Note: the PDK is modified. The flow below ran on ASAP7 with modified .lib files, in which the cells' delays, pin capacitances and power were randomly rescaled. The results are therefore not those of the original ASAP7. The other PDK files (.lef, .gds, wire RC) are unchanged.

File: src/rtl/sigmoid_pwl_if.sv
// Streaming interface of the sigmoid unit: one input channel, one output channel.
//
// Handshake: a word moves on a channel at the rising clk edge where both
// valid and ready are high. The producer holds its data and valid stable until
// that edge, and valid never waits on ready.
interface sigmoid_pwl_if #(
    parameter int DATA_W = 16
);
    logic              in_valid;
    logic              in_ready;
    logic [DATA_W-1:0] sig_in;
    logic              mode;
    logic              out_valid;
    logic              out_ready;
    logic [DATA_W-1:0] sig_out;

    // Sample source / result sink side
    modport master (
        output in_valid,
        output sig_in,
        output mode,
        output out_ready,
        input  in_ready,
        input  out_valid,
        input  sig_out
    );

    // Sigmoid unit side
    modport slave (
        input  in_valid,
        input  sig_in,
        input  mode,
        input  out_ready,
        output in_ready,
        output out_valid,
        output sig_out
    );
endinterface

File: src/rtl/sigmoid_pwl.sv
// Three-stage piecewise-linear (PLAN) sigmoid with a hard-step bypass mode.
// Stage 1 takes sign and magnitude, stage 2 evaluates the segment for |x|,
// stage 3 mirrors the result for negative inputs. A single global enable
// stalls the whole pipe when the output is held, so in_ready is simply en.
module sigmoid_pwl #(
    parameter int DATA_W = 16,
    parameter int FRAC_W = 8
) (
    input  logic           clk,
    input  logic           reset,
    sigmoid_pwl_if.slave   bus
);

    // Fixed-point constants, all in the FRAC_W scale. Fractions that need
    // more bits than FRAC_W provides are truncated towards zero.
    localparam logic [DATA_W-1:0] ONE     = DATA_W'(64'd1 << FRAC_W);
    localparam logic [DATA_W-1:0] HALF    = DATA_W'(64'd1 << (FRAC_W - 1));
    localparam logic [DATA_W-1:0] FIVE    = DATA_W'(64'd5 << FRAC_W);
    localparam logic [DATA_W-1:0] T_2375  = DATA_W'((64'd19 << FRAC_W) >> 3);
    localparam logic [DATA_W-1:0] C_84375 = DATA_W'((64'd27 << FRAC_W) >> 5);
    localparam logic [DATA_W-1:0] C_625   = DATA_W'((64'd5 << FRAC_W) >> 3);
    localparam logic [DATA_W-1:0] MAX_POS = {1'b0, {(DATA_W-1){1'b1}}};
    localparam logic [DATA_W-1:0] MIN_NEG = {1'b1, {(DATA_W-1){1'b0}}};

    logic              en;

    // Stage 1: sign, mode, magnitude
    logic              v1;
    logic              s1;
    logic              m1;
    logic [DATA_W-1:0] a1;

    // Stage 2: sign and positive-half result p (mode is resolved here)
    logic              v2;
    logic              s2;
    logic [DATA_W-1:0] p2;

    // Stage 3: final result
    logic              v3;
    logic [DATA_W-1:0] y3;

    logic [DATA_W-1:0] abs_x;
    logic [DATA_W-1:0] p_next;
    logic [DATA_W-1:0] y_next;

    assign en            = !v3 || bus.out_ready;
    assign bus.in_ready  = en;
    assign bus.out_valid = v3;
    assign bus.sig_out   = y3;

    // Magnitude of x; the most-negative code has no positive twin and saturates
    always_comb begin
        abs_x = bus.sig_in;
        if (bus.sig_in[DATA_W-1]) begin
            if (bus.sig_in == MIN_NEG) begin
                abs_x = MAX_POS;
            end else begin
                abs_x = -bus.sig_in;
            end
        end
    end

    // Segment evaluation for |x|; hard-step mode forces p to 1.0 so that the
    // sign mirror in stage 3 yields 1.0 for x >= 0 and 0 for x < 0
    always_comb begin
        p_next = ONE;
        if (!m1) begin
            if (a1 >= FIVE) begin
                p_next = ONE;
            end else if (a1 >= T_2375) begin
                p_next = (a1 >> 5) + C_84375;
            end else if (a1 >= ONE) begin
                p_next = (a1 >> 3) + C_625;
            end else begin
                p_next = (a1 >> 2) + HALF;
            end
        end
    end

    // Mirror around 0.5 for negative inputs; p never exceeds 1.0 so no underflow
    always_comb begin
        y_next = p2;
        if (s2) begin
            y_next = ONE - p2;
        end
    end

    // Pipeline registers; every stage moves together under the global enable
    always_ff @(posedge clk or negedge reset) begin
        if (!reset) begin
            v1 <= 1'b0;
            s1 <= 1'b0;
            m1 <= 1'b0;
            a1 <= '0;
            v2 <= 1'b0;
            s2 <= 1'b0;
            p2 <= '0;
            v3 <= 1'b0;
            y3 <= '0;
        end else if (en) begin
            v1 <= bus.in_valid;
            s1 <= bus.sig_in[DATA_W-1];
            m1 <= bus.mode;
            a1 <= abs_x;
            v2 <= v1;
            s2 <= s1;
            p2 <= p_next;
            v3 <= v2;
            y3 <= y_next;
        end
    end

endmodule

File: src/flat_wrapper.sv
// flat-port wrapper written by rule: the top's interface ports become plain ports
module sigmoid_pwl_flat 
#(
    parameter int DATA_W = 16,
    parameter int FRAC_W = 8
)
  (clk, reset, bus_in_valid, bus_sig_in, bus_mode, bus_out_ready, bus_in_ready, bus_out_valid, bus_sig_out);
  sigmoid_pwl_if #(.DATA_W(DATA_W)) bus_i ();
  input  logic clk;
  input  logic reset;
  input wire logic [$bits(bus_i.in_valid)-1:0] bus_in_valid;
  input wire logic [$bits(bus_i.sig_in)-1:0] bus_sig_in;
  input wire logic [$bits(bus_i.mode)-1:0] bus_mode;
  input wire logic [$bits(bus_i.out_ready)-1:0] bus_out_ready;
  output wire logic [$bits(bus_i.in_ready)-1:0] bus_in_ready;
  output wire logic [$bits(bus_i.out_valid)-1:0] bus_out_valid;
  output wire logic [$bits(bus_i.sig_out)-1:0] bus_sig_out;
  assign bus_i.in_valid = bus_in_valid;
  assign bus_i.sig_in = bus_sig_in;
  assign bus_i.mode = bus_mode;
  assign bus_i.out_ready = bus_out_ready;
  assign bus_in_ready = bus_i.in_ready;
  assign bus_out_valid = bus_i.out_valid;
  assign bus_sig_out = bus_i.sig_out;
  sigmoid_pwl #(.DATA_W(DATA_W), .FRAC_W(FRAC_W)) u_core (.clk(clk), .reset(reset), .bus(bus_i));
endmodule
File: config.mk
export PLATFORM = asap7
export DESIGN_NAME = sigmoid_pwl_flat
export DESIGN_NICKNAME = d
export VERILOG_FILES = /design/src/rtl/sigmoid_pwl_if.sv /design/src/rtl/sigmoid_pwl.sv /design/src/flat_wrapper.sv
export SDC_FILE = /design/constraint.sdc
export NUM_CORES = 1
export LEC_CHECK = 0
export BUFFER_PORTS_ARGS = -buffer_cell BUFx2_ASAP7_75t_R
export CORE_ASPECT_RATIO = 0.9
export CORE_MARGIN = 2
export CORE_UTILIZATION = 40
export CORNER = WC
export DETAILED_ROUTE_END_ITERATION = 8
export GPL_TIMING_DRIVEN = 0
export HOLD_SLACK_MARGIN = 8.0
export PLACE_DENSITY = 0.61
export RECOVER_POWER = 50
export SLEW_MARGIN = 25
export SYNTH_ARGS = -nofsm -noshare
export SYNTH_HDL_FRONTEND = slang
export SYNTH_SLANG_ARGS = --single-unit
export TNS_END_PERCENT = 10
export WC_NLDM_LIB_FILES = /design/modified/asap7sc7p5t_AO_RVT_SS_nldm_211120.lib /design/modified/asap7sc7p5t_INVBUF_RVT_SS_nldm_220122.lib /design/modified/asap7sc7p5t_OA_RVT_SS_nldm_211120.lib /design/modified/asap7sc7p5t_SIMPLE_RVT_SS_nldm_211120.lib /design/modified/asap7sc7p5t_SEQ_RVT_SS_nldm_220123.lib
File: constraint.sdc
# times in ps, capacitances in fF
create_clock -name clk -period 260 [get_ports clk]
set_input_delay 39 -clock clk [delete_from_list [all_inputs] [get_ports clk]]
set_output_delay 39 -clock clk [all_outputs]
set_load 10 [all_outputs]
File: asap7_excerpts/config.mk
# Some lines of asap7/config.mk
# The design's config.mk overrides what is set with ?=.
export DONT_USE_CELLS          = *x1p*_ASAP7* *xp*_ASAP7*
export DONT_USE_CELLS          += SDF* ICG*
export IO_PLACER_H             ?= M4
export IO_PLACER_V             ?= M5
export PLACE_DENSITY ?= 0.60
export MIN_ROUTING_LAYER       ?= M2
export MIN_CLK_ROUTING_LAYER   ?= M4
export MAX_ROUTING_LAYER       ?= M7
File: asap7_excerpts/tech.lef
# Some lines of asap7/lef/asap7_tech_1x_201209.lef
LAYER M1
  TYPE ROUTING ;
  DIRECTION VERTICAL ;
  PITCH 0.036 ;
  WIDTH 0.018 ;
END M1
LAYER M2
  TYPE ROUTING ;
  DIRECTION HORIZONTAL ;
  WIDTH 0.018 ;
  PITCH 0.045 0.036 ;
END M2
LAYER M3
  TYPE ROUTING ;
  DIRECTION VERTICAL ;
  PITCH 0.036 ;
  WIDTH 0.018 ;
END M3
LAYER M4
  TYPE ROUTING ;
  DIRECTION HORIZONTAL ;
  PITCH 0.048 ;
  WIDTH 0.024 ;
END M4
LAYER M5
  TYPE ROUTING ;
  DIRECTION VERTICAL ;
  PITCH 0.048 ;
  WIDTH 0.024 ;
END M5
LAYER M6
  TYPE ROUTING ;
  DIRECTION HORIZONTAL ;
  PITCH 0.064 ;
  WIDTH 0.032 ;
END M6
LAYER M7
  TYPE ROUTING ;
  DIRECTION VERTICAL ;
  PITCH 0.064 ;
  WIDTH 0.032 ;
  TYPE ROUTING ;
  DIRECTION VERTICAL ;
END M7
# Some lines of asap7/lef/asap7sc7p5t_28_R_1x_220121a.lef
SITE asap7sc7p5t
  CLASS CORE ;
  SIZE 0.054 BY 0.270 ;
END asap7sc7p5t
File: asap7_excerpts/setRC.tcl
# Some lines of asap7/setRC.tcl
# Resistance in kohm and capacitance in fF, per um of wire. Final timing uses extracted values instead.
set_layer_rc -layer M2 -resistance 4.62311E-02 -capacitance 1.84542E-01
set_layer_rc -layer M3 -resistance 3.63251E-02 -capacitance 1.53955E-01
set_layer_rc -layer M4 -resistance 2.03083E-02 -capacitance 1.89434E-01
set_layer_rc -layer M5 -resistance 1.93005E-02 -capacitance 1.71593E-01
set_layer_rc -layer M6 -resistance 1.18619E-02 -capacitance 1.76146E-01
set_layer_rc -layer M7 -resistance 1.25311E-02 -capacitance 1.47030E-01
set_wire_rc -signal -resistance 3.23151E-02 -capacitance 1.73323E-01
set_wire_rc -clock -resistance 5.13971E-02 -capacitance 1.44549E-01
File: asap7_excerpts/modified/cells.lib
/* modified .lib: these are not the original PDK's values */
/* Excerpt of the modified library that the flow read. It holds, for a selection of cell families,
   the type with the most instances after synthesis of the first run. Some cells of the worst setup
   path after layout of the first run are included. Delay tables are given for some arcs of that
   path, cut to the rows and columns near its slews and loads. Further tables are examples, with
   their first few index points only. All files have the units and conditions of the first. Other
   cells, attributes and tables are omitted. */
/* /design/modified/asap7sc7p5t_AO_RVT_SS_nldm_211120.lib (modified) */
library (asap7sc7p5t_AO_RVT_SS_nldm_211120) {
  delay_model : table_lookup;
  capacitive_load_unit (1,ff);
  leakage_power_unit : "1pW";
  time_unit : "1ps";
  voltage_unit : "1V";
  input_threshold_pct_fall : 50;
  input_threshold_pct_rise : 50;
  nom_voltage : 0.63;
  output_threshold_pct_fall : 50;
  output_threshold_pct_rise : 50;
  slew_lower_threshold_pct_fall : 10;
  slew_lower_threshold_pct_rise : 10;
  slew_upper_threshold_pct_fall : 90;
  slew_upper_threshold_pct_rise : 90;
  lu_table_template (delay_template_7x7_x1) {
    variable_1 : input_net_transition;
    variable_2 : total_output_net_capacitance;
  }
  power_lut_template (power_template_7x7_x1) {
    variable_1 : input_transition_time;
    variable_2 : total_output_net_capacitance;
  }
  cell (AO21x1_ASAP7_75t_R) {
    area : 0.08748;
    leakage_power () {
      value : 1531.75;
    }
    pin (Y) {
      direction : output;
      function : "(A1 * A2) + (B)";
      max_capacitance : 46.08;
      timing () {
        related_pin : "A1";
        timing_sense : positive_unate;
        timing_type : combinational;
        cell_rise (delay_template_7x7_x1) {
          index_1 ("5, 10, 20");
          index_2 ("0.72, 1.44, 2.88");
          values ( \
            "23.7945, 28.8578, 38.1864", \
            "25.0121, 30.0784, 39.4057", \
            "27.3672, 32.4004, 41.7308" \
          );
        }
      }
      internal_power () {
        related_pin : "B";
        when : "(!A1 * !A2)";
        rise_power (power_template_7x7_x1) {
          index_1 ("5, 10");
          index_2 ("0.72, 1.44");
          values ( \
            "0.11064, 0.11427", \
            "0.107435, 0.111205" \
          );
        }
      }
    }
    pin (A1) {
      direction : input;
      capacitance : 0.483636;
    }
    pin (A2) {
      direction : input;
      capacitance : 0.496557;
    }
    pin (B) {
      direction : input;
      capacitance : 0.497393;
    }
  }
}
/* /design/modified/asap7sc7p5t_INVBUF_RVT_SS_nldm_220122.lib (modified) */
library (asap7sc7p5t_INVBUF_RVT_SS_nldm_211120) {
  lu_table_template (delay_template_7x7_x1) {
    variable_1 : input_net_transition;
    variable_2 : total_output_net_capacitance;
  }
  cell (BUFx12f_ASAP7_75t_R) {
    area : 0.26244;
    pin (Y) {
      direction : output;
      function : "A";
      max_capacitance : 368.64;
      timing () {
        related_pin : "A";
        timing_sense : positive_unate;
        timing_type : combinational;
        cell_fall (delay_template_7x7_x1) {
          index_1 ("5, 10, 20, 40");
          index_2 ("5.76, 11.52");
          values ( \
            "22.5072, 25.8239", \
            "24.2237, 27.5206", \
            "27.6063, 30.9131", \
            "34.1099, 37.4926" \
          );
        }
      }
    }
    pin (A) {
      direction : input;
      capacitance : 2.08876;
    }
  }
  cell (BUFx2_ASAP7_75t_R) {
    area : 0.0729;
    leakage_power () {
      value : 1301.27;
    }
    pin (Y) {
      direction : output;
      function : "A";
      max_capacitance : 92.16;
    }
    pin (A) {
      direction : input;
      capacitance : 0.48624;
    }
  }
  cell (INVx1_ASAP7_75t_R) {
    area : 0.04374;
    leakage_power () {
      value : 502.082;
    }
    pin (Y) {
      direction : output;
      function : "!A";
      max_capacitance : 46.08;
    }
    pin (A) {
      direction : input;
      capacitance : 0.630855;
    }
  }
  cell (INVx3_ASAP7_75t_R) {
    area : 0.0729;
    pin (Y) {
      direction : output;
      function : "!A";
      max_capacitance : 92.16;
      timing () {
        related_pin : "A";
        timing_sense : negative_unate;
        timing_type : combinational;
        cell_fall (delay_template_7x7_x1) {
          index_1 ("10, 20");
          index_2 ("1.44, 2.88");
          values ( \
            "8.3144, 10.5692", \
            "10.9965, 14.0992" \
          );
        }
      }
    }
    pin (A) {
      direction : input;
      capacitance : 1.78997;
    }
  }
}
/* /design/modified/asap7sc7p5t_OA_RVT_SS_nldm_211120.lib (modified) */
library (asap7sc7p5t_OA_RVT_SS_nldm_211120) {
  lu_table_template (delay_template_7x7_x1) {
    variable_1 : input_net_transition;
    variable_2 : total_output_net_capacitance;
  }
  cell (OAI21x1_ASAP7_75t_R) {
    area : 0.11664;
    leakage_power () {
      value : 2061.95;
    }
    pin (Y) {
      direction : output;
      function : "(!A1 * !A2) + (!B)";
      max_capacitance : 46.08;
      timing () {
        related_pin : "A1";
        timing_sense : negative_unate;
        timing_type : combinational;
        cell_rise (delay_template_7x7_x1) {
          index_1 ("5, 10");
          index_2 ("0.72, 1.44");
          values ( \
            "12.2408, 16.0285", \
            "13.3835, 17.1533" \
          );
        }
      }
    }
    pin (A1) {
      direction : input;
      capacitance : 1.16191;
    }
    pin (A2) {
      direction : input;
      capacitance : 0.988035;
    }
    pin (B) {
      direction : input;
      capacitance : 1.31934;
    }
  }
}
/* /design/modified/asap7sc7p5t_SIMPLE_RVT_SS_nldm_211120.lib (modified) */
library (asap7sc7p5t_SIMPLE_RVT_SS_nldm_211120) {
  lu_table_template (delay_template_7x7_x1) {
    variable_1 : input_net_transition;
    variable_2 : total_output_net_capacitance;
  }
  power_lut_template (power_template_7x7_x1) {
    variable_1 : input_transition_time;
    variable_2 : total_output_net_capacitance;
  }
  cell (AND2x2_ASAP7_75t_R) {
    area : 0.08748;
    leakage_power () {
      value : 1535.75;
    }
    pin (Y) {
      direction : output;
      function : "(A * B)";
      max_capacitance : 92.16;
      timing () {
        related_pin : "A";
        timing_sense : positive_unate;
        timing_type : combinational;
        cell_rise (delay_template_7x7_x1) {
          index_1 ("5, 10, 20");
          index_2 ("1.44, 2.88, 5.76");
          values ( \
            "20.9654, 25.1692, 32.5733", \
            "22.0219, 26.2236, 33.6329", \
            "23.9628, 28.1514, 35.5584" \
          );
        }
      }
    }
    pin (A) {
      direction : input;
      capacitance : 0.56832;
    }
    pin (B) {
      direction : input;
      capacitance : 0.622793;
    }
  }
  cell (NAND2x1_ASAP7_75t_R) {
    area : 0.08748;
    leakage_power () {
      value : 989.303;
    }
    pin (Y) {
      direction : output;
      function : "(!A) + (!B)";
      max_capacitance : 46.08;
      timing () {
        related_pin : "A";
        timing_sense : negative_unate;
        timing_type : combinational;
        cell_rise (delay_template_7x7_x1) {
          index_1 ("5, 10");
          index_2 ("0.72, 1.44");
          values ( \
            "11.3222, 14.9123", \
            "12.5658, 16.1867" \
          );
        }
      }
    }
    pin (A) {
      direction : input;
      capacitance : 1.09138;
    }
    pin (B) {
      direction : input;
      capacitance : 1.09084;
    }
  }
  cell (NOR2x1_ASAP7_75t_R) {
    area : 0.08748;
    leakage_power () {
      value : 825.043;
    }
    pin (Y) {
      direction : output;
      function : "(!A * !B)";
      max_capacitance : 46.08;
    }
    pin (A) {
      direction : input;
      capacitance : 0.817978;
    }
    pin (B) {
      direction : input;
      capacitance : 0.831419;
    }
  }
  cell (NOR2x2_ASAP7_75t_R) {
    area : 0.1458;
    pin (Y) {
      direction : output;
      function : "(!A * !B)";
      max_capacitance : 92.16;
      timing () {
        related_pin : "A";
        timing_sense : negative_unate;
        timing_type : combinational;
        cell_rise (delay_template_7x7_x1) {
          index_1 ("10, 20, 40");
          index_2 ("1.44, 2.88");
          values ( \
            "8.78837, 11.4705", \
            "10.3692, 13.0686", \
            "12.5001, 15.6889" \
          );
        }
      }
    }
    pin (A) {
      direction : input;
      capacitance : 1.57481;
    }
    pin (B) {
      direction : input;
      capacitance : 1.67668;
    }
  }
  cell (OR3x1_ASAP7_75t_R) {
    area : 0.08748;
    leakage_power () {
      value : 1478.14;
    }
    pin (Y) {
      direction : output;
      function : "(A) + (B) + (C)";
      max_capacitance : 46.08;
      timing () {
        related_pin : "A";
        timing_sense : positive_unate;
        timing_type : combinational;
        cell_rise (delay_template_7x7_x1) {
          index_1 ("5, 10, 20");
          index_2 ("0.72, 1.44, 2.88");
          values ( \
            "13.0905, 16.4068, 22.7616", \
            "14.2773, 17.6099, 23.9945", \
            "16.644, 19.9589, 26.271" \
          );
        }
      }
    }
    pin (A) {
      direction : input;
      capacitance : 0.505245;
    }
    pin (B) {
      direction : input;
      capacitance : 0.470031;
    }
    pin (C) {
      direction : input;
      capacitance : 0.47051;
    }
  }
  cell (TIEHIx1_ASAP7_75t_R) {
    area : 0.04374;
    leakage_power () {
      value : 0.778679;
    }
    pin (H) {
      direction : output;
      function : "1";
    }
  }
  cell (XNOR2x2_ASAP7_75t_R) {
    area : 0.16038;
    leakage_power () {
      value : 2459.97;
    }
    pin (Y) {
      direction : output;
      function : "(A * B) + (!A * !B)";
      max_capacitance : 92.16;
      timing () {
        related_pin : "A";
        timing_sense : positive_unate;
        timing_type : combinational;
        when : "B";
        cell_rise (delay_template_7x7_x1) {
          index_1 ("5, 10, 20");
          index_2 ("1.44, 2.88");
          values ( \
            "26.103, 30.9203", \
            "27.1863, 32.0053", \
            "29.3214, 34.1315" \
          );
        }
      }
      internal_power () {
        related_pin : "B";
        when : "!A";
        rise_power (power_template_7x7_x1) {
          index_1 ("5, 10, 20");
          index_2 ("1.44, 2.88");
          values ( \
            "0.614858, 0.62363", \
            "0.609232, 0.617819", \
            "0.603682, 0.61232" \
          );
        }
      }
    }
    pin (A) {
      direction : input;
      capacitance : 0.766862;
    }
    pin (B) {
      direction : input;
      capacitance : 0.729972;
    }
  }
}
/* /design/modified/asap7sc7p5t_SEQ_RVT_SS_nldm_220123.lib (modified) */
library (asap7sc7p5t_SEQ_RVT_SS_nldm_220123) {
  lu_table_template (delay_template_7x7) {
    variable_1 : input_net_transition;
    variable_2 : total_output_net_capacitance;
  }
  power_lut_template (passive_power_template_7x1) {
    variable_1 : input_transition_time;
  }
  cell (DFFASRHQNx1_ASAP7_75t_R) {
    area : 0.37908;
    leakage_power () {
      value : 4765.22;
    }
    pin (QN) {
      direction : output;
      function : "IQN";
      max_capacitance : 46.08;
      timing () {
        related_pin : "CLK";
        timing_sense : non_unate;
        timing_type : rising_edge;
        cell_fall (delay_template_7x7) {
          index_1 ("40, 80");
          index_2 ("1.44, 2.88, 5.76");
          values ( \
            "66.3871, 75.6256, 88.9707", \
            "73.5709, 82.81, 96.1688" \
          );
        }
      }
    }
    pin (CLK) {
      direction : input;
      capacitance : 0.546817;
      internal_power () {
        when : "(!D * !RESETN * !SETN * !QN)";
        rise_power (passive_power_template_7x1) {
          index_1 ("5, 10, 20");
          values ( \
            "0.218636, 0.217017, 0.214452" \
          );
        }
      }
    }
    pin (D) {
      direction : input;
      capacitance : 0.665042;
    }
    pin (RESETN) {
      direction : input;
      capacitance : 0.887072;
    }
    pin (SETN) {
      direction : input;
      capacitance : 1.29328;
    }
    ff (IQN,IQNN) {
      clear : "!SETN";
      clocked_on : "CLK";
      next_state : "!D";
      preset : "!RESETN";
    }
  }
}
The following results are with the modified .lib, not the original.
# Word level (Yosys, flattened, before mapping)

Cells that the tools add are included.

Register bits: 54
Bits of input ports: 21
Output and inout port bits: 18
Logic and storage cells: 27

Add/sub/neg operators: 5
$lt $le $gt $ge: 3
Equality and inequality tests: 1
Muxes and demuxes: 7
Reductions and logical operators: 2

Operator list:

| cell                  | count |
|---|---|
| $mux 16               | 7 |
| $eq 16x16->1 const B  | 1 |
| $ge 16x10->1 const B  | 1 |
| $ge 16x11->1 const B  | 1 |
| $ge 16x9->1 const B   | 1 |
| $neg 16->16           | 1 |
| $sub 9x16->16 const A | 1 |
| $add 14x8->15 const B | 1 |
| $add 13x8->14 const B | 1 |
| $add 11x8->12 const B | 1 |
| $logic_not 1->1       | 1 |
| $logic_or 1x1->1      | 1 |

# Longest topological paths before layout

Gate-level depths: netlist of the first run.

Word-level depth: 5
Gate-level depth with buffers: 6
Gate-level depth less buffers: 6

# Least setup slack after synthesis of the first run

No wires, ideal clock.

Path kind: register -> register
From: reg u_core.a1[7]
To: reg u_core.p2[3]
Library setup time: 21.7 ps
Arrival time: 270.7 ps
Data required time: 238.3 ps
Path slack: -32.4 ps
Cell stages (with the launch flop): 6
Path buffers: 0
Period minus slack after synthesis: 292.4 ps
Path through: DFFASRHQNx1 -> OA211x2 -> OA211x2 -> OA211x2 -> OA33x2 -> INVx3

Cells in the longest elaborated chain, start to end: 5
Elaborated cells on any way between the ends: 8
Those cells by class: add/sub: 1; order compare: 3; mux: 4

RTL lines:

| what                   | line               | text |
|---|---|---|
| start, declared        | sigmoid_pwl.sv:31  | `logic [DATA_W-1:0] a1;` |
| start signal, assigned | sigmoid_pwl.sv:104 | `a1 <= abs_x;` |
| $ge 16x9->1            | sigmoid_pwl.sv:72  | `end else if (a1 >= ONE) begin` |
| $mux 16                | sigmoid_pwl.sv:72  |  |
| $mux 16                | sigmoid_pwl.sv:70  | `end else if (a1 >= T_2375) begin` |
| $mux 16 (*)            | sigmoid_pwl.sv:68  | `if (a1 >= FIVE) begin` |
| $mux 16 (*)            | sigmoid_pwl.sv:67  | `if (!m1) begin` |
| end signal, assigned   | sigmoid_pwl.sv:107 | `p2 <= p_next;` |
| end, declared          | sigmoid_pwl.sv:36  | `logic [DATA_W-1:0] p2;` |

Mark *: on every way between the ends. The rest lies on a longest branch, timed or not.
A chain may end at the register's enable or synchronous reset.

# Worst setup path after layout of the first run

From: reg u_core.v3, in the netlist u_core.bus.out_valid
To: out bus_in_ready

Cells in the longest elaborated chain, start to end: 2

RTL lines:

| what                   | line               | text |
|---|---|---|
| start, declared        | sigmoid_pwl.sv:39  | `logic v3;` |
| start signal, assigned | sigmoid_pwl.sv:108 | `v3 <= v2;` |
| $logic_not 1->1        | sigmoid_pwl.sv:46  | `assign en = !v3 \|\| bus.out_ready;` |
| $logic_or 1x1->1       | sigmoid_pwl.sv:46  |  |
| end, declared          | flat_wrapper.sv:15 | `output wire logic [$bits(bus_i.in_ready)-1:0] bus_in_ready;` |

Every way passes these cells.

# Cells and area after synthesis of the first run, for the excerpt's cell types

Instances and area:

| cell             | count | area (um^2) |
|---|---|---|
| DFFASRHQNx1      | 44    | 16.680 |
| AO21x1           | 23    | 2.012 |
| INVx1            | 23    | 1.006 |
| OAI21x1          | 15    | 1.750 |
| AND2x2           | 15    | 1.312 |
| XNOR2x2          | 13    | 2.085 |
| OR3x1            | 9     | 0.787 |
| NOR2x1           | 7     | 0.612 |
| BUFx2            | 7     | 0.510 |
| NAND2x1          | 4     | 0.350 |
| INVx3            | 1     | 0.073 |
| TIEHIx1          | 1     | 0.044 |
| other types (18) | 70    | 8.238 |
| all cells        | 232   | 35.459 |

# Slew, load and delay along the final worst setup path of the first run

With extracted wires. A load is pins plus wire; the timer also models wire resistance, so a delay can differ from the table's value at that load.

Path kind: register -> output
Launch clock arrival: 82.4 ps

Arc by arc:

| cell        | pins      | edges        | input wire delay (ps) | slew at the input (ps) | load (fF) | arc delay (ps) |
|---|---|---|---|---|---|---|
| DFFASRHQNx1 | CLK -> QN | rise -> fall | 0.0                   | 69.6                   | 2.63      | 79.2 |
| NOR2x2      | A -> Y    | fall -> rise | 0.5                   | 38.0                   | 2.67      | 14.9 |
| INVx3       | A -> Y    | rise -> fall | 0.3                   | 16.8                   | 2.42      | 11.9 |
| BUFx6f      | A -> Y    | fall -> fall | 0.4                   | 12.5                   | 3.03      | 25.0 |
| BUFx12f     | A -> Y    | fall -> fall | 0.3                   | 11.8                   | 3.23      | 23.4 |
| BUFx12f     | A -> Y    | fall -> fall | 0.3                   | 9.9                    | 10.38     | 26.0 |

Arrival time: 266.1 ps
Data required time: 221.0 ps
Path slack: -45.1 ps

The following results are with the modified .lib, not the original.
==> impl_metrics.tcl, run 1 <==
set metrics [dict create \
    clkSlewWorstSetupHoldPaths_ps 70 \
    detail_route.wirelength_um 673 \
    p_leak_uw 0.529 \
    worstSetupEndpointType "output pin" \
    finalSetupTns_ps -241 \
    overflow 0 \
    min_path_type "in2reg" \
    clk_latency_ps 82 \
    cp_slowest_cell "DFFASRHQNx1" \
    vias 2503 \
    grt_max_degree 21 \
    fp.coreArea_um2 84.9 \
    critPathBufInv 4 \
    ys_seq_area_frac 0.470 \
    via_per_inst 5.81 \
    fmax_mhz 3280 \
    worst_path_largest_cell_delay_ps 79 \
    synth.distinct_cells 30 \
    rsz0062_at_grt "true" \
    die_h_um 12.9 \
    syn_inst 232 \
    htree_levels 2 \
    startpoint "u_core.bus.out_valid" \
    finish.utilization 0.583 \
    num_rows 32 \
    ys_warn_count 1 \
    diodes 0 \
    cts_max_path_buffers 2 \
    ant_nets 0 \
    cp-endpoint "bus_in_ready" \
    reg2reg_depth 5 \
    maxSlewViolCount 0 \
    period_share 1.17 \
    netlist_area_um2 35.5 \
    fill_cells 462 \
    cp.required_ps 221 \
    max_slew.worst_pin.slew_ps 152 \
    drc 0 \
    timing.rr.start "u_core.a1[7]" \
    layout.nets 387 \
    hold_viol 0 \
    holdWs_ps 14.2 \
    initial_utilization 0.418 \
    cp.arrival_ps 266 \
    setup_slack_ps -45.1 \
    tritoncts "done" \
    maxCapViolations 0 \
    status "complete, but fails checks" \
    dp_hpwl_um 507 \
    rrSetupSlack_ps -30 \
    violations "negative setup slack" \
    first_pass_iters 3 \
    clkSinkCount 44 \
    root_buffer "BUFx2" \
    relSlewSlack 0.524 \
    drive_gt1_frac 0.488 \
    initialDrtViolationCount 37 \
    finClkSkew_ps 9.97 \
    setup_viol 18 \
    power_density_nw_per_um2 13100 \
    avgSynthCellArea_um2 0.153 \
    portBuffers 38 \
    synth_seq_cells 44 \
    die_x_um 13.9 \
    cp_num_cells 5 \
    grt_pass1_vias 2305 \
    die_area_um2 180 \
    path_cells "NOR2x2 -> INVx3 -> BUFx6f -> BUFx12f -> BUFx12f" \
    peakVddDrop_v 0.00535 \
    cp_common_cell "BUFx12f" \
    crit_family "buffers and inverters" \
    syn_to_final_growth_pct 39.5 \
    rr_endpoint "u_core.p2[3]" \
    numCtsBuffers 5 \
    grt_pass1_wl_um 1110 \
    pin_count 39 \
    cp-start-kind "flip-flop" \
    gp_congestion 0.528 \
    critPathKind "reg2out" \
    wl_per_cell_um 1.56 \
    grt_util_all_layers 0.0467 \
    crit_fanout 2 \
    min_period_ps 305 \
]
## cell type report
cell class / count / area (µm²) / area share
inverter: 24 / 1.27 / 0.0256
tap: 64 / 1.87 / 0.0377
tie: 44 / 1.92 / 0.0389
buffer: 15 / 2.32 / 0.0469
timing repair buffer: 84 / 7.89 / 0.159
clock inverter: 1 / 0.0729 / 0.00147
multi-input combinational: 148 / 16.5 / 0.334
clock buffer: 7 / 0.919 / 0.0186
sequential: 44 / 16.7 / 0.337
## logic make-up after synthesis
kind of cell	after synthesis	synth area share
AOI/OAI and AO/OA	77	0.245
and+or+nand+nor	54	0.137
DFF	44	0.470
buffers and inverters	39	0.0687
xor gates and xnor gates	17	0.0773
other	1	0.00123
## sequential cells by signal (all words and copies together), names as in the netlist
signal / flops
u_core.bus.sig_out: 16
u_core.a1: 13
u_core.p2: 9
u_core.bus.out_valid: 1
u_core.m1: 1
u_core.s1: 1
u_core.s2: 1
u_core.v1: 1
u_core.v2: 1
## Yosys cell counts (all sizes together)
cell | instances | area (µm²)
AND3 | 7 | 0.612
NOR2 | 7 | 0.612
OR3 | 9 | 0.787
AOI22 | 12 | 1.75
AND2 | 15 | 1.31
AND4 | 2 | 0.219
INV | 24 | 1.08
BUF | 15 | 1.36
TIEHI | 1 | 0.0437
AO21 | 24 | 2.11
XOR2 | 3 | 0.481
AND5 | 1 | 0.117
OA211 | 8 | 0.933
OAI21 | 15 | 1.75
OR2 | 5 | 0.437
OAI22 | 6 | 0.875
OR4 | 4 | 0.408
OA21 | 10 | 1.02
XNOR2 | 14 | 2.26
AOI21 | 1 | 0.117
NAND2 | 4 | 0.350
OA33 | 1 | 0.146
DFFASRHQN | 44 | 16.7
## metrics by stage
stage | std cells | power (µW) | setup WS (ps) | area, µm²
2_1_floorplan | 275 | 385 | -32.1 | 37.3
3_3_place_gp | 377 | 428 | -92.2 | 42.0
3_5_place_dp | 379 | 433 | -90.9 | 42.5
4_1_cts | 418 | 623 | -49.9 | 47.4
5_1_grt | 431 | 670 | -59.2 | 49.5
6_report | 431 | 650 | -45.1 | 49.5
## worst min-delay path, delay by kind of cell
| kind | cells | cell delay [ps] |
|---|---|---|
| AO/OA/AOI/OAI | 1 | 13 |
| XOR/XNOR | 1 | 26 |
| buffers and inverters | 2 | 42 |
## layer usage
layer / track usage / wire (µm)
M4: 0.0181 / 54
M2: 0.101 / 265
M6: 0 / 0
M7: 0 / 0
M5: 0.0146 / 17
M3: 0.0938 / 335
## cells in the final DEF (no fill, tap or decap)
cell type | synthesis | final
AOI21x1 | 1 | 1
BUFx12f | 0 | 5
OA33x2 | 1 | 1
XOR2x2 | 3 | 3
OR4x1 | 4 | 4
NAND2x1 | 4 | 4
OA211x2 | 8 | 8
BUFx6f | 1 | 23
NOR2x1 | 7 | 6
DFFASRHQNx1 | 44 | 44
OAI21x1 | 15 | 15
OR3x1 | 9 | 9
AO21x2 | 1 | 1
AO21x1 | 23 | 23
NOR2x2 | 0 | 1
INVx2 | 0 | 11
OA21x2 | 10 | 10
AND4x1 | 1 | 1
INVx1 | 23 | 11
TIEHIx1 | 1 | 44
AOI22x1 | 12 | 12
BUFx5 | 0 | 1
XNOR2x1 | 1 | 1
XNOR2x2 | 13 | 13
BUFx3 | 4 | 22
INVx3 | 1 | 3
OR2x2 | 5 | 5
AND4x2 | 1 | 1
AND5x2 | 0 | 1
BUFx4f | 3 | 1
OAI22x1 | 6 | 6
AND3x1 | 7 | 7
AND2x2 | 15 | 15
BUFx24 | 0 | 1
BUFx2 | 7 | 53
## worst min path at each step
stage          slack, ps      startpoint                   end  cells past startpoint
6_report              14  bus_sig_in[13]         u_core.a1[13]                      4
5_1_grt                9  bus_sig_in[13]         u_core.a1[13]                      4
4_1_cts                8   bus_out_ready          u_core.p2[3]                      4
3_5_place_dp          54       u_core.v2  u_core.bus.out_valid                      1
3_3_place_gp          54       u_core.v2  u_core.bus.out_valid                      1
2_1_floorplan         21           reset         u_core.a1[10]                      0
## where the power goes
| group | internal (µW) | total (µW) | switching [µW] |
|---|---|---|---|
| logic | 185 | 324 | 139 |
| registers | 163 | 184 | 20.9 |
| clock network | 83.3 | 142 | 58.9 |
## what timing repair did
action,in CTS,in global routing
hold endpoints to repair,43,4
endpoints found under the setup margin,56,49
pin swaps,5,4
gates resized for setup,54,40
setup buffers,12,9
hold buffers,19,4
Power figures use the tool's default switching activity.
==> run 2, diff against run 1 <==
--- a/config.mk
+++ b/config.mk
@@ -8,12 +8,12 @@
 export BUFFER_PORTS_ARGS = -buffer_cell BUFx2_ASAP7_75t_R
 export CORE_ASPECT_RATIO = 0.9
 export CORE_MARGIN = 2
-export CORE_UTILIZATION = 40
+export CORE_UTILIZATION = 25
 export CORNER = WC
 export DETAILED_ROUTE_END_ITERATION = 8
 export GPL_TIMING_DRIVEN = 0
 export HOLD_SLACK_MARGIN = 8.0
-export PLACE_DENSITY = 0.61
+export PLACE_DENSITY = 0.43
 export RECOVER_POWER = 50
 export SLEW_MARGIN = 25
 export SYNTH_ARGS = -nofsm -noshare
The following results are with the modified .lib, not the original.
==> impl_metrics.tcl, run 2 (synthesis results as in run 1) <==
set metrics [dict create \
    status "complete, but fails checks" \
    violations "negative setup slack" \
    min_period_ps 296 \
    power_uw 594 \
    crit_family "buffers and inverters" \
    cp.arrival_ps 257 \
    maxCapViolations 0 \
    gp_congestion 0.519 \
    wl_m2_um 336 \
    tritoncts "done" \
    hold_depth 4 \
    root_buffer "BUFx4" \
    first_pass_iters 2 \
    cp.required_ps 221 \
    most-common-layout-cells "44 x DFFASRHQNx1, 44 x TIEHIx1, 43 x BUFx2" \
    fill_cells 704 \
    grt_pass1_vias 2384 \
    wl_per_cell_um 1.66 \
    grt_pass1_wl_um 1170 \
    dp_hpwl_um 551 \
    grt_max_degree 20 \
    setup_slack_ps -35.9 \
    clk_latency_ps 79 \
    htree_levels 2 \
    max_slew.worst_pin.slew_ps 148 \
    largest_register_ff_count 16 \
    cp-start-kind "flip-flop" \
    period_share 1.14 \
    clkPwrFrac 0.186 \
    num_rows 41 \
    rsz0062_at_grt "true" \
    setup_viol 13 \
    power_switching_uw 212 \
    initialDrtViolationCount 34 \
    diodes 0 \
    via_per_inst 5.60 \
    drc 0 \
    detail_route.wirelength_um 729 \
    crit_fanout 2 \
    cp_slowest_cell "DFFASRHQNx1" \
    ant_nets 0 \
    portBuffers 38 \
    grt_util_all_layers 0.0357 \
    critPathBufInv 4 \
    overflow 0 \
    dr_wl_m4_um 40 \
    die_x_um 16.6 \
    clkSinkCount 44 \
    die_h_um 15.3 \
    worst_path_largest_cell_delay_ps 75 \
    numCtsBuffers 5 \
    cts_max_path_buffers 2 \
    reg2reg_depth 5 \
    finalNonFillerCells 440 \
    pin_count 39 \
    finClkSkew_ps 5.71 \
    relSlewSlack 0.538 \
    initial_utilization 0.257 \
    p_leak_uw 0.482 \
    vias 2462 \
    cp_num_cells 5 \
    fmax_mhz 3380 \
    syn_to_final_growth_pct 35.4 \
    layout.nets 379 \
    min_path_type "in2reg" \
    route.m3.wl_um 336 \
    drive_gt1_frac 0.450 \
    clkSlewWorstSetupHoldPaths_ps 40 \
    die_area_um2 253 \
    peakVddDrop_v 0.00301 \
    worstSetupEndpointType "output pin" \
    p_int_uw 381 \
    power_density_nw_per_um2 12400 \
    fp.coreArea_um2 138 \
    path_cells "NOR2x2 -> INVx2 -> BUFx6f -> BUFx12f -> BUFx12f" \
    p_seq_frac 0.308 \
    critPathKind "reg2out" \
    hold_viol 0 \
    dp.cells 397 \
    cp_common_cell "BUFx12f" \
    combPwrFrac 0.505 \
    swShare 0.358 \
    maxSlewViolCount 0 \
]
-- run 2: power by group through the flow --
stage	combinational, µW	sequential [µW]	clock (µW)
6_report	300	183	111
5_1_grt	312	185	118
4_1_cts	289	183	113
2_1_floorplan	199	186	0
3_3_place_gp	241	190	0
3_5_place_dp	245	190	0
-- run 2: path summary, 6_finish.rpt --
check                                startpoint                    end  slack (ps)
setup / recovery           u_core.bus.out_valid           bus_in_ready         -36
hold / removal                    bus_out_ready           u_core.p2[3]          19
setup reg to reg                   u_core.a1[7]           u_core.p2[3]         -32
hold reg to reg                       u_core.v2   u_core.bus.out_valid          53
max in group asynchronous                 reset  u_core.bus.sig_out[3]         181
min in group asynchronous                 reset          u_core.a1[14]          27
-- run 2: what timing repair did --
item                                    in CTS  in global routing
setup buffers                               12                  6
hold buffers                                18                  0
endpoints found under the hold margin       29                  0
endpoints found under the setup margin      47                 32
resized for setup                           36                 16
pin swaps                                    7                  5
gates cloned                                 0                  0
-- run 2: layout make-up --
cell class,count,area [µm²],share of cell area
well taps,82,2.39,0.0498
inverters,24,1.15,0.0240
repair buffers,76,6.36,0.132
tie cells,44,1.92,0.0401
clock inverters,1,0.0729,0.00152
multi-input cells,148,16.5,0.344
flip-flops and latches,44,16.7,0.347
plain buffers,15,2.29,0.0477
clock buffers,6,0.627,0.0131
-- run 2: through the flow --
step           setup slack, ps  setup TNS, ps  hold WS (ps)  cell area (µm²)   util
6_report                 -35.9           -188          19.2             48.0  0.348
5_1_grt                  -44.7           -303          16.8             48.0  0.348
4_1_cts                  -39.8           -251          10.1             47.2  0.342
3_5_place_dp             -99.2          -1149          53.9             43.0  0.312
3_3_place_gp              -101          -1162          53.4             42.5  0.308
2_1_floorplan            -32.1           -132          20.6             37.3      -
-- run 2: layer usage --
| layer | up-vias | global-route usage | share of wire |
|---|---|---|---|
| M7 | - | 0 | 0 |
| M6 | 0 | 0 | 0 |
| M5 | 0 | 0.0102 | 0.021 |
| M4 | 19 | 0.0117 | 0.055 |
| M3 | 80 | 0.0694 | 0.46 |
| M2 | 1365 | 0.0824 | 0.46 |
| M1 | 998 | - | - |
-- run 2: tightest hold or removal path: cells and delay by family --
kind / cells / cell delay, ps
AOI/OAI and AO/OA: 1 / 25
buffers and inverters: 3 / 52
==> run 3, diff against run 2 <==
--- a/config.mk
+++ b/config.mk
@@ -6,7 +6,7 @@
 export NUM_CORES = 1
 export LEC_CHECK = 0
 export BUFFER_PORTS_ARGS = -buffer_cell BUFx2_ASAP7_75t_R
-export CORE_ASPECT_RATIO = 0.9
+export CORE_ASPECT_RATIO = 1.5
 export CORE_MARGIN = 2
 export CORE_UTILIZATION = 25
 export CORNER = WC
The following results are with the modified .lib, not the original.
==> impl_metrics.tcl, run 3 (synthesis results as in run 1) <==
set metrics [dict create \
    initialDrtViolationCount 48 \
    drive_gt1_frac 0.452 \
    first_pass_iters 3 \
    power_density_nw_per_um2 13100 \
    vias 2442 \
    htree_levels 2 \
    fill_cells 722 \
    detail_route.wirelength_um 741 \
    wl_per_cell_um 1.59 \
    dp_hpwl_um 583 \
    hold_viol 0 \
    overflow 0 \
    worstSetupEndpointType "output pin" \
    grt_max_degree 20 \
    cp_num_cells 5 \
    cp_slowest_cell "DFFASRHQNx1" \
    initial_utilization 0.256 \
    path_cells "NOR2x2 -> INVx3 -> BUFx6f -> BUFx12f -> BUFx12f" \
    peakVddDrop_v 0.00507 \
    layout.nets 381 \
    critPathKind "reg2out" \
    cp-start-kind "flip-flop" \
    finClkSkew_ps 5.42 \
    finish.utilization 0.359 \
    crit_family "buffers and inverters" \
    ant_nets 0 \
    rsz0062_at_grt "true" \
    drc 0 \
    cts_max_path_buffers 2 \
    grt_pass1_vias 2357 \
    most-common-layout-cells "44 x DFFASRHQNx1, 44 x TIEHIx1, 43 x BUFx2" \
    clkSinkCount 44 \
    pin_count 39 \
    die_x_um 13.7 \
    numCtsBuffers 5 \
    relSlewSlack 0.546 \
    fmax_mhz 3310 \
    syn_to_final_growth_pct 40.2 \
    setup_viol 13 \
    maxCapViolations 0 \
    die_area_um2 255 \
    holdWs_ps 17.1 \
    portBuffers 38 \
    min_path_type "in2reg" \
    period_share 1.16 \
    timing.rr.start "u_core.a1[8]" \
    cp-endpoint "bus_in_ready" \
    cp_common_cell "BUFx12f" \
    post-route-cell-area_um2 49.7 \
    finalSetupTns_ps -202 \
    rrSetupSlack_ps -28 \
    diodes 0 \
    crit_fanout 2 \
    reg2reg_depth 5 \
    p_leak_uw 0.504 \
    critPathBufInv 4 \
    grt_pass1_wl_um 1200 \
    via_per_inst 5.23 \
    clkSlewWorstSetupHoldPaths_ps 42 \
    setup_slack_ps -41.7 \
    violations "negative setup slack" \
    largest_register_ff_count 16 \
    dp.cells 421 \
    min_period_ps 302 \
    startpoint "u_core.bus.out_valid" \
    max_slew.worst_pin.slew_ps 145 \
    rr_endpoint "u_core.p2[3]" \
    num_rows 53 \
    fp.coreArea_um2 138 \
    hold_depth 4 \
    status "complete, but fails checks" \
    maxSlewViolCount 0 \
    tritoncts "done" \
    finalNonFillerCells 467 \
    cp.required_ps 221 \
    dpl_cell_area_um2 43.7 \
    grt_util_all_layers 0.0365 \
    worst_path_largest_cell_delay_ps 76 \
    gp_congestion 0.514 \
    clk_latency_ps 80 \
    cp.arrival_ps 263 \
    die_h_um 18.6 \
    root_buffer "BUFx4" \
]
-- run 3: worst min path at each step --
stage,endpoint,from
6_report,u_core.p2[3],bus_out_ready
5_1_grt,u_core.v1,bus_in_valid
4_1_cts,u_core.m1,bus_mode
3_5_place_dp,u_core.bus.out_valid,u_core.v2
3_3_place_gp,u_core.bus.out_valid,u_core.v2
2_1_floorplan,u_core.a1[10],reset
-- run 3: what timing repair did --
action,CTS,global route
resized for setup,42,24
endpoints found under the hold margin,28,0
setup buffers,12,7
endpoints found under the setup margin,55,45
hold buffers,19,0
pin swaps,5,5
-- run 3: layout make-up --
cell class	instances	area, µm²	share of cell area
clock inverter	1	0.0729	0.00147
sequential	44	16.7	0.335
clock buffer	7	1.06	0.0214
tie	44	1.92	0.0387
timing repair buffer	78	6.93	0.139
inverter	24	1.12	0.0226
buffer	15	2.30	0.0463
multi-input combinational	148	16.5	0.333
tap	106	3.09	0.0622
-- run 3: through the flow --
step / power, µW / setup slack (ps)
floorplan: 385 / -32.1
global placement: 431 / -97.1
detailed placement: 435 / -98.4
CTS: 641 / -46.4
global route: 677 / -53.2
finish: 653 / -41.7
-- run 3: worst min-delay path: cells and delay by family --
kind / cells / cell delay (ps)
AO/OA/AOI/OAI: 1 / 26
buffers and inverters: 3 / 53
-- run 3: report_power, final --
| group | internal (µW) | total (µW) | switching [µW] |
|---|---|---|---|
| Combinational | 170 | 308 | 137 |
| Sequential | 163 | 183 | 19.7 |
| Clock | 101 | 162 | 60.3 |
-- run 3: metal layers --
layer | vias to the layer above | track usage | wire (µm)
M1 | 1003 | - | -
M4 | 24 | 0.00896 | 27
M2 | 1357 | 0.0668 | 269
M3 | 58 | 0.0849 | 420
M7 | - | 0 | 0
M5 | 0 | 0.0146 | 25
M6 | 0 | 0 | 0
